### config.mk
export PLATFORM = asap7
export DESIGN_NAME = pipe_stage_reg
export DESIGN_NICKNAME = d
export VERILOG_FILES = /design/src/rtl/pipe_pkg.sv /design/src/rtl/pipe_stage_stats.sv /design/src/rtl/pipe_stage_reg.sv
export SDC_FILE = /design/constraint.sdc
export NUM_CORES = 1
export LEC_CHECK = 0
export BUFFER_PORTS_ARGS = -buffer_cell BUFx2_ASAP7_75t_R
export CORE_MARGIN = 1
export CORE_UTILIZATION = 43
export CORNER = TC
export DETAILED_ROUTE_END_ITERATION = 8
export HOLD_SLACK_MARGIN = 5.0
export PLACE_DENSITY = 0.68
export SYNTH_ARGS = -nofsm -noshare
export SYNTH_HDL_FRONTEND = slang
export SYNTH_SLANG_ARGS = --single-unit
### constraint.sdc
# times in ps, capacitances in fF
create_clock -name clk -period 270 [get_ports clk]
set_input_delay 27 -clock clk [delete_from_list [all_inputs] [get_ports clk]]
set_output_delay 27 -clock clk [all_outputs]
set_load 2 [all_outputs]
### src/rtl/pipe_pkg.sv
// Shared types and constants for the pipeline stage register and its optional stats block.
package pipe_pkg;

  typedef enum logic [1:0] {EMPTY, HALF, FULL} pipe_state_t;

  localparam logic [31:0] PIPE_NOP    = 32'h0;
  localparam int          PIPE_STAT_W = 16;

  // Increment that sticks at all-ones instead of wrapping.
  function automatic logic [PIPE_STAT_W-1:0] sat_inc(input logic [PIPE_STAT_W-1:0] v);
    return (&v) ? v : v + 1'b1;
  endfunction

endpackage

### src/rtl/pipe_stage_stats.sv
// Saturating stall/flush event counters for one pipeline stage boundary.
module pipe_stage_stats
  import pipe_pkg::*;
(
  input  logic                   clk,
  input  logic                   rst_n,
  input  logic                   out_valid,
  input  logic                   out_ready,
  input  logic                   flush,
  input  logic                   busy,
  output logic [PIPE_STAT_W-1:0] stall_cnt,
  output logic [PIPE_STAT_W-1:0] flush_cnt
);

  always_ff @(posedge clk or negedge rst_n) begin
    if (!rst_n) begin
      stall_cnt <= '0;
      flush_cnt <= '0;
    end else begin
      if (out_valid && !out_ready) stall_cnt <= sat_inc(stall_cnt);
      if (flush && busy)           flush_cnt <= sat_inc(flush_cnt);
    end
  end

endmodule

### src/rtl/pipe_stage_reg.sv
// Two-entry skid-buffered pipeline register with registered in_ready and synchronous flush.
// Define PIPE_STAGE_STATS_EN to add saturating stall_cnt/flush_cnt outputs.
module pipe_stage_reg
  import pipe_pkg::*;
#(
  parameter int                 INSTR_W   = 32,
  parameter int                 ADDR_W    = 32,
  parameter logic [INSTR_W-1:0] NOP_INSTR = INSTR_W'(PIPE_NOP)
) (
  input  logic                   clk,
  input  logic                   rst_n,
  input  logic                   in_valid,
  output logic                   in_ready,
  input  logic [INSTR_W-1:0]     in_instr,
  input  logic [ADDR_W-1:0]      in_pcp4,
  input  logic                   flush,
  output logic                   out_valid,
  input  logic                   out_ready,
  output logic [INSTR_W-1:0]     out_instr,
  output logic [ADDR_W-1:0]      out_pcp4
`ifdef PIPE_STAGE_STATS_EN
  ,
  output logic [PIPE_STAT_W-1:0] stall_cnt,
  output logic [PIPE_STAT_W-1:0] flush_cnt
`endif
);

  pipe_state_t        state, state_nxt;
  logic [INSTR_W-1:0] main_instr, skid_instr;
  logic [ADDR_W-1:0]  main_pcp4, skid_pcp4;
  logic               accept, send;
  logic               ld_main_in, ld_main_skid, ld_skid, clr_main;

  assign accept    = in_valid & in_ready;
  assign send      = out_valid & out_ready;
  assign out_valid = (state != EMPTY);
  assign out_instr = main_instr;
  assign out_pcp4  = main_pcp4;

  always_comb begin
    state_nxt    = state;
    ld_main_in   = 1'b0;
    ld_main_skid = 1'b0;
    ld_skid      = 1'b0;
    clr_main     = 1'b0;
    if (flush) begin
      state_nxt = EMPTY;
      clr_main  = 1'b1;
    end else begin
      unique case (state)
        EMPTY: if (accept) begin
          ld_main_in = 1'b1;
          state_nxt  = HALF;
        end
        HALF: begin
          if (accept && send) ld_main_in = 1'b1;
          else if (accept) begin
            ld_skid   = 1'b1;
            state_nxt = FULL;
          end else if (send) begin
            clr_main  = 1'b1;
            state_nxt = EMPTY;
          end
        end
        FULL: if (send) begin
          ld_main_skid = 1'b1;
          state_nxt    = HALF;
        end
        default: state_nxt = EMPTY;
      endcase
    end
  end

  // Main is parked at NOP/0 whenever empty so outputs need no muxing.
  always_ff @(posedge clk or negedge rst_n) begin
    if (!rst_n) begin
      state      <= EMPTY;
      in_ready   <= 1'b1;
      main_instr <= NOP_INSTR;
      main_pcp4  <= '0;
      skid_instr <= '0;
      skid_pcp4  <= '0;
    end else begin
      state    <= state_nxt;
      in_ready <= (state_nxt != FULL);
      if (clr_main) begin
        main_instr <= NOP_INSTR;
        main_pcp4  <= '0;
      end else if (ld_main_in) begin
        main_instr <= in_instr;
        main_pcp4  <= in_pcp4;
      end else if (ld_main_skid) begin
        main_instr <= skid_instr;
        main_pcp4  <= skid_pcp4;
      end
      if (flush) begin
        skid_instr <= '0;
        skid_pcp4  <= '0;
      end else if (ld_skid) begin
        skid_instr <= in_instr;
        skid_pcp4  <= in_pcp4;
      end
    end
  end

`ifdef PIPE_STAGE_STATS_EN
  pipe_stage_stats u_stats (
    .clk       (clk),
    .rst_n     (rst_n),
    .out_valid (out_valid),
    .out_ready (out_ready),
    .flush     (flush),
    .busy      (state != EMPTY),
    .stall_cnt (stall_cnt),
    .flush_cnt (flush_cnt)
  );
`endif

endmodule

## Word level (Yosys, flattened, before mapping)

Index checks and enable logic that the tools add are counted.

| storage, ports and cells | value |
|---|---|
| register bits after elaboration | 131 |
| bits of input ports | 69 |
| output and inout port bits | 66 |
| logic and storage cells | 47 |

| cells by class | value |
|---|---|
| equal/unequal tests | 3 |
| muxes and demuxes | 31 |
| bitwise logic cells | 2 |
| reductions and logical operators | 5 |

Operators with widths:

| operator | count |
|---|---|
| $mux 32 | 10 |
| $mux 1 | 13 |
| $mux 2 | 6 |
| $pmux 2 s3 | 1 |
| $reduce_bool 2->1 | 2 |
| $reduce_bool 3->1 | 1 |
| $and 1x1->1 | 2 |
| $eq 2x1->1 const B | 1 |
| $eq 2x2->1 const B | 1 |
| $logic_not 2->1 | 1 |
| $ne 2x2->1 const B | 1 |
| $pmux 1 s2 | 1 |
| $logic_and 1x1->1 | 1 |

## Depth between registers and ports, before layout

Gate-level depths: netlist of run 1.

| depth | value |
|---|---|
| word-level depth | 8 |
| depth in mapped cells | 7 |

## Worst setup path after synthesis of run 1

Ideal clock, no wire load.

| timing path | value |
|---|---|
| path kind | reg2reg |
| from | register state[0] |
| to | register main_instr[3], in the netlist out_instr[3] |
| library setup time | 21.8 ps |
| arrival | 253.2 ps |
| setup slack | -5.0 ps |
| cell stages (with the launch flop) | 7 |
| path buffers | 2 |
| clock period less this slack | 275.0 ps |
| path through | DFFASRHQNx1 NOR2x2 OR4x1 BUFx3 BUFx2 NAND2x1 AO33x2 |

| between the ends | value |
|---|---|
| cells in the longest elaborated chain, start to end | 8 |
| elaborated cells between the ends (all ways) | 19 |
| classes of those cells | eq/ne: 2; mux: 12; bitwise: 1; reduce/logical: 4 |

RTL lines:

| element | RTL line | text |
|---|---|---|
| from (decl) | pipe_stage_reg.sv:28 | `pipe_state_t state, state_nxt;` |
| from (signal assigned) | pipe_stage_reg.sv:84 | `state <= state_nxt;` |
| $reduce_bool 2->1 | pipe_stage_reg.sv:36 | `assign out_valid = (state != EMPTY);` |
| $and 1x1->1 | pipe_stage_reg.sv:35 | `assign send = out_valid & out_ready;` |
| $logic_and 1x1->1 / $mux 1 (equally long branches) | pipe_stage_reg.sv:56, pipe_stage_reg.sv:60, pipe_stage_reg.sv:65 |  |
| $mux 1 (on tied branches) | pipe_stage_reg.sv:56, pipe_stage_reg.sv:57 |  |
| $pmux 1 s2 / $mux 1 (equally long branches) | pipe_stage_reg.sv:50, pipe_stage_reg.sv:56 |  |
| $mux 1 (on tied branches) | pipe_stage_reg.sv:46, pipe_stage_reg.sv:50 |  |
| $mux 32 / $mux 1 (equally long branches) | pipe_stage_reg.sv:89, pipe_stage_reg.sv:46 |  |
| $mux 32 / $reduce_bool 3->1 (equally long branches) | -- |  |
| to (signal assigned) | pipe_stage_reg.sv:90 | `main_instr <= in_instr;` |
| to (signal assigned) | pipe_stage_reg.sv:93 | `main_instr <= skid_instr;` |
| to (decl) | pipe_stage_reg.sv:29 | `logic [INSTR_W-1:0] main_instr, skid_instr;` |

Parallel ways exist; a longest one is shown, timed or not.
A chain may end at the register's enable or synchronous reset.

## Final worst setup path of run 1

| timing path | value |
|---|---|
| from | register state[0] |
| to | register main_instr[20], in the netlist out_instr[20] |

The elaborated chain is that of the path after synthesis.

==> results of run 1 <==
==> metrics by stage <==
stage	utilization (%)	area [sq um]	setup slack, ps
3_3_place_gp	53.3	110	4.24
6_report	63.4	131	-7.99
4_1_cts	62.8	130	-2.30
2_1_floorplan	-	96.1	-4.83
5_1_grt	63.4	131	-14.0
3_5_place_dp	53.3	110	1.97
==> cell usage in the layout, fill, tap and decap left out, drive strengths merged, types with 3 or more instances in the layout <==
cell type and n:
BUF 403, INV 142, DFFASRHQN 131, TIEHI 131, NAND2 67, AO22 64
OR2 64, AO33 64, OA21 5, OR3 3, NOR2 3
==> layout make-up <==
class / instances / area, sq um / area share, %
tie: 131 / 5.73 / 4.38
inverter: 133 / 5.85 / 4.47
clock buffer: 23 / 4.30 / 3.29
timing repair buffer: 380 / 30.1 / 23.0
sequential: 131 / 49.7 / 38.0
clock inverter: 9 / 0.831 / 0.636
multi-input combinational: 278 / 31.2 / 23.9
tap: 106 / 3.09 / 2.36
==> critical path, cell delays in order, from the launching register on <==
cell and delay, ps:
DFFASRHQNx1 69, NOR2x2 18, OR4x1 54, BUFx5 52, OR2x2 34, AO33x2 40
==> routing by layer <==
layer | wire, um | share of wire [%] | track usage, % | vias to the layer above
M7 | 0 | 0 | 0 | -
M6 | 0 | 0 | 0 | 0
M5 | 72 | 3.1 | 2.83 | 0
M4 | 288 | 13 | 3.69 | 77
M3 | 1120 | 49 | 20.6 | 615
M2 | 809 | 35 | 23.5 | 4269
M1 | - | - | - | 2835
==> registers in the layout, summed over array words and instances (netlist names) <==
name and flops:
in_ready 1, out_instr 32, out_pcp4 32, skid_instr 32, skid_pcp4 32, state 2
==> cells by family after synthesis <==
kind of cell,Yosys count,synth area share [%]
DFF,131,55.0
buffers and inverters,180,10.5
other,1,0.0484
and+or+nand+nor,143,14.1
AOI/OAI and AO/OA,135,20.4
==> power by group through the flow <==
stage	registers (uW)	logic [uW]	clock network, uW
after floorplan	378	124	0
after global placement	379	198	0
after detailed placement	379	198	0
after CTS	371	246	595
after global routing	371	270	616
final	371	258	591
==> timing repair <==
action / 4_1_cts / 5_1_grt
endpoints found under the setup margin: 12 / 85
resized for setup: 0 / 19
setup buffers: 0 / 2
pin swaps: 0 / 23
endpoints found under the hold margin: 159 / 2
hold buffers: 198 / 2
gates cloned: 0 / 4
==> final timing paths <==
path / from / endpoint / slack, ps / depth (start not counted)
worst min register to register: skid_pcp4[15]$_DFFE_PN0P_ / out_pcp4[15]$_DFFE_PN0P_ / 74 / 2
worst min-delay path: out_ready / state[1]$_DFF_PN0_ / 13 / 5
worst max-delay path: state[0]$_DFF_PN0_ / out_instr[20]$_DFFE_PN0P_ / -8 / 5
worst max register to register: state[0]$_DFF_PN0_ / out_instr[20]$_DFFE_PN0P_ / -8 / 5
min in group asynchronous: rst_n / skid_pcp4[5]$_DFFE_PN0P_ / 16 / 5
max in group asynchronous: rst_n / in_ready$_DFF_PN1_ / 153 / 5
==> metrics.md, run 1 <==
| Metric | Value |
|---|---|
| Status | complete, but fails checks |
| Failing checks | setup timing |
| Die Height | about 16 um |
| Startpoint Class | flip-flop |
| Final worst slack | -7.99 ps |
| Die Width | 16.5 um |
| First-pass GRT wire length | around 3600 um |
| Fin crit share | 103% |
| Fillcell total | 1016 |
| Inserted Diodes | 0 |
| TritonCTS clock tree | done |
| Iteration count of the initial detailed-routing pass | 4 |
| Global placement routability congestion | 0.563 |
| Port bufs | 134 |
| Hold Crit Class | primary input to flip-flop |
| Share of layout cells above drive strength 1 | between 50% and 60% |
| Clk sink count | between 100 and 150 |
| TNS Setup | -215 ps |
| RSZ-0062 raised after global routing | true |
| Power per Cell Area | 9330 mW/mm^2 |
| Vias | 7796 |
| Top-area cell type share of the netlist area | between 50% and 60% |
| Grt total ovfl | 0 |
| Worst-path clk slew | 14 ps |
| Netlist cell types | 22 |
| Minimum clock period | ~280 ps |
| Largest net degree at the start of global routing | 54 |
| Syn Inst Count | 590 |
| FMAX | 3.60 GHz |
| Clock network power share | approximately 49% |
| Commonest cells post-synth | INVx1, DFFASRHQNx1, NAND2x1 |
| Sequential power share | 30.4% |
| Crit-path max FO | 26 |
| # nets final | between 1000 and 1500 |
| Clk Latency, worst-skew pair | between 80 and 90 ps |
| Hold Vio Cnt, Final | 0 |
| Vias/cell | around 6.5 |
| Worst Max-Slew Pin Slew | about 150 ps |
| CP endpoint kind | flip-flop |
| Synthesized area | between 90 and 100 sq um |
| Synth Area per Inst | roughly 0.15 sq um |
| Clock Path Buffers | 2 |
| Num CTS Buffers | 17 |
| Setup Skew | between 4 and 5 ps |
| Cell internal pwr | ~830 uW |
| Fin Hold WS | approximately 13 ps |
| 1st-iter DRT viols | roughly 240 |
| Placed cell count | about 950 |
| Die area | ~270 sq um |
| Most frequent cell after synthesis | INVx1 |
| Vias in the first global route | 7180 |
| FP Rows | between 50 and 60 |
| H-tree lvl count | 4 |
| #FFs+latches synth | ~130 |
| Arr. time, crit path | between 300 and 400 ps |
| Clock Root Buffer | BUFx4 |
| Synthesis-to-layout area growth | 44.7% |
| Main synth FF type | DFFASRHQNx1 |
| # IOs | roughly 140 |
| Max Slew Vio Count | 0 |
| Critical path class | flip-flop to flip-flop |
| Critical Path RT | between 300 and 400 ps |
| Starting density of the core | between 40% and 50% |
| Final setup fails | 46 |
| Combinational power share | between 20% and 30% |
| Sw frac | between 30% and 40% |
| Maximum vdd ir drop | 3.50 mV |
| Core area | between 200 and 250 sq um |
| Total track usage | 10.3% |
| Async S/R FF share, synth | 100% |
| P_leak | slightly below 0.1 uW |
| Number of max-cap violations | 0 |
| Area contributors post-synth | DFFASRHQNx1, AO33x2, AO22x1, NAND2x1, INVx1 |
| Routed wire length per instance | around 1.9 um |
| Yosys top cell by area | DFFASRHQNx1 |
| DRC viols | 0 |
| Non-Filler Instances | approximately 1200 |
| Dpl hpwl | between 1000 and 1500 um |
| Syn. warnings | 1 |
| Total Power | between 1000 and 1500 uW |
| Post-Route WL | around 2300 um |
| Post-DRT Antenna Nets | 0 |
| Sw power | roughly 390 uW |
| Slew headroom | 53.9% |
| Sequential-to-total area share from yosys stat | a little over half |
No activity file was read; power rests on OpenSTA's default activity.
==> inputs of run 2 (changes only) <==
--- a/config.mk
+++ b/config.mk
@@ -6,12 +6,13 @@
 export NUM_CORES = 1
 export LEC_CHECK = 0
 export BUFFER_PORTS_ARGS = -buffer_cell BUFx2_ASAP7_75t_R
-export CORE_MARGIN = 1
+export CORE_MARGIN = 1.2
 export CORE_UTILIZATION = 43
 export CORNER = TC
 export DETAILED_ROUTE_END_ITERATION = 8
 export HOLD_SLACK_MARGIN = 5.0
 export PLACE_DENSITY = 0.68
+export SKIP_LAST_GASP = 1
 export SYNTH_ARGS = -nofsm -noshare
 export SYNTH_HDL_FRONTEND = slang
 export SYNTH_SLANG_ARGS = --single-unit
==> metrics.md, run 2 (synthesis results as in run 1) <==
| Metric | Value |
|---|---|
| Status | finished, final reports clean |
| Worst R2R Path Depth | 6 |
| Hold Vio Cnt, Final | 0 |
| Startpoint Class | flip-flop |
| Core area | between 200 and 250 sq um |
| Crit-path max FO | 25 |
| Num CTS Buffers | 17 |
| Reg2reg end | out_instr[12]$_DFFE_PN0P_ |
| TNS Setup | 0 ps |
| Hold wc startpoint | in_pcp4[24] |
| Maximum vdd ir drop | around 5.2 mV |
| Final setup fails | 0 |
| CP endpoint kind | flip-flop |
| RSZ-0062 raised after global routing | true |
| Most common cell after layout, fill and taps aside | BUFx2 |
| Most frequent cells in the layout | BUFx2, INVx1, DFFASRHQNx1, TIEHIx1, NAND2x1 |
| Arr. time, crit path | around 340 ps |
| Clk sink count | roughly 130 |
| Routed length on M2 | 829 um |
| Synthesis-to-layout area growth | 42.6% |
| FMAX | ~3.7 GHz |
| Vias/cell | roughly 6.5 |
| Non-Filler Instances | about 1200 |
| Grt total ovfl | 0 |
| First-pass GRT wire length | 3630 um |
| Post-Route WL | 2280 um |
| Total track usage | roughly a tenth |
| Hold Crit Depth | 4 |
| Total Power | 1160 uW |
| Sw power | about 380 uW |
| # nets final | ~1100 |
| Die Width | between 15 and 20 um |
| Vias | 7645 |
| R2R setup slack | 2 ps |
| Inserted Diodes | 0 |
| TritonCTS clock tree | done |
| Sequential power share | between 30% and 40% |
| Critical path class | flip-flop to flip-flop |
| Iteration count of the initial detailed-routing pass | 4 |
| Global placement routability congestion | 0.522 |
| Critical Path RT | about 340 ps |
| Setup Skew | around 4.7 ps |
| Largest net degree at the start of global routing | 46 |
| Slew headroom | between 50% and 60% |
| Clock Root Buffer | BUFx4 |
| Power per Cell Area | around 9000 mW/mm^2 |
| FP Rows | 53 |
| Routed wire length per instance | a little under 2 um |
| Dpl hpwl | between 1000 and 1500 um |
| Fillcell total | around 1100 |
| Sw frac | about a third |
| Fin crit share | approximately 100% |
| Combinational power share | around 21% |
| H-tree lvl count | 4 |
| Vias in the first global route | approximately 7300 |
| 1st-iter DRT viols | 176 |
| DRC viols | 0 |
| Die area | 285 sq um |
| Core Util, Final | a little over three fifths |
| Port bufs | approximately 130 |
| R2R Path Start | state[0]$_DFF_PN0_ |
| Number of max-cap violations | 0 |
| Hold Crit Class | primary input to flip-flop |
| Worst-path clk slew | roughly 15 ps |
| Worst Max-Slew Pin Slew | around 150 ps |
| Clock Path Buffers | 2 |
| Starting density of the core | between 40 and 50% |
| DR WL M4 | approximately 290 um |
| # IOs | approximately 140 |
| Clk Latency, worst-skew pair | between 80 and 90 ps |
| Post-DRT Antenna Nets | 0 |
| Minimum clock period | roughly 270 ps |
| Share of layout cells above drive strength 1 | 49.8% |
| Worst hold path endpoint | out_pcp4[24]$_DFFE_PN0P_ |
| Clock network power share | 47.5% |
| P_leak | 0.0984 uW |
| Cell internal pwr | approximately 780 uW |
| Placed cell count | a little over 900 |
| Die Height | roughly 17 um |
| Max Slew Vio Count | 0 |
| M3 WL | roughly 1100 um |
## run 2: repair_timing
action	CTS	global route
endpoints found under the setup margin	62	73
hold endpoints to repair	159	3
gates resized for setup	17	1
setup buffers	2	2
pin swaps	1	1
cloned	3	0
hold buffers	196	4
## run 2: power by group through the flow
stage                     registers, uW  logic (uW)  clock network [uW]
after global routing                371         252                 575
after global placement              378         189                   0
after CTS                           371         236                 555
after detailed placement            379         189                   0
final                               371         238                 552
after floorplan                     378         124                   0
## run 2: layout make-up
class	count	area, sq um	area share, %
clock buffers	20	3.79	2.94
multi-input cells	278	31.2	24.2
clock inverters	12	0.991	0.770
tie cells	131	5.73	4.45
inverters	133	5.82	4.52
flip-flops and latches	131	49.7	38.5
well taps	106	3.09	2.40
repair buffers	363	28.5	22.2
## run 2: routing by layer
metal  share of wire, %  global-route usage (%)  vias to the layer above
M2                   36                    22.9                     4176
M5                  2.5                    2.26                        0
M1                    -                       -                     2801
M6                    0                       0                        0
M7                    0                       0                        -
M3                   48                    19.6                      597
M4                   13                    3.44                       71
## run 2: metrics by stage
step,setup WS [ps],hold WS (ps),cell area (sq um)
final,2.05,10.1,129
after floorplan,-4.83,0.332,96.1
after global routing,-2.26,5.22,129
after CTS,5.59,-31.7,128
after global placement,-6.05,42.6,108
after detailed placement,-3.52,42.7,108
## run 2: worst max path at each step
stage / from / to / slack, ps
final: state[0]$_DFF_PN0_ / out_instr[12]$_DFFE_PN0P_ / 2
after global routing: state[0]$_DFF_PN0_ / out_instr[7]$_DFFE_PN0P_ / -2
after CTS: state[1]$_DFF_PN0_ / out_instr[23]$_DFFE_PN0P_ / 6
after detailed placement: state[0]$_DFF_PN0_ / out_instr[23]$_DFFE_PN0P_ / -4
after global placement: state[0]$_DFF_PN0_ / out_instr[20]$_DFFE_PN0P_ / -6
after floorplan: state[0]$_DFF_PN0_ / out_instr[13]$_DFFE_PN0P_ / -5
## run 2: worst max-delay path, cell delays in order, from the launching register on
cell and delay, ps:
DFFASRHQNx1 67, NOR2x2 21, OR4x2 47, BUFx6f 26, BUFx16f 25, OR2x2 27
AO33x2 40
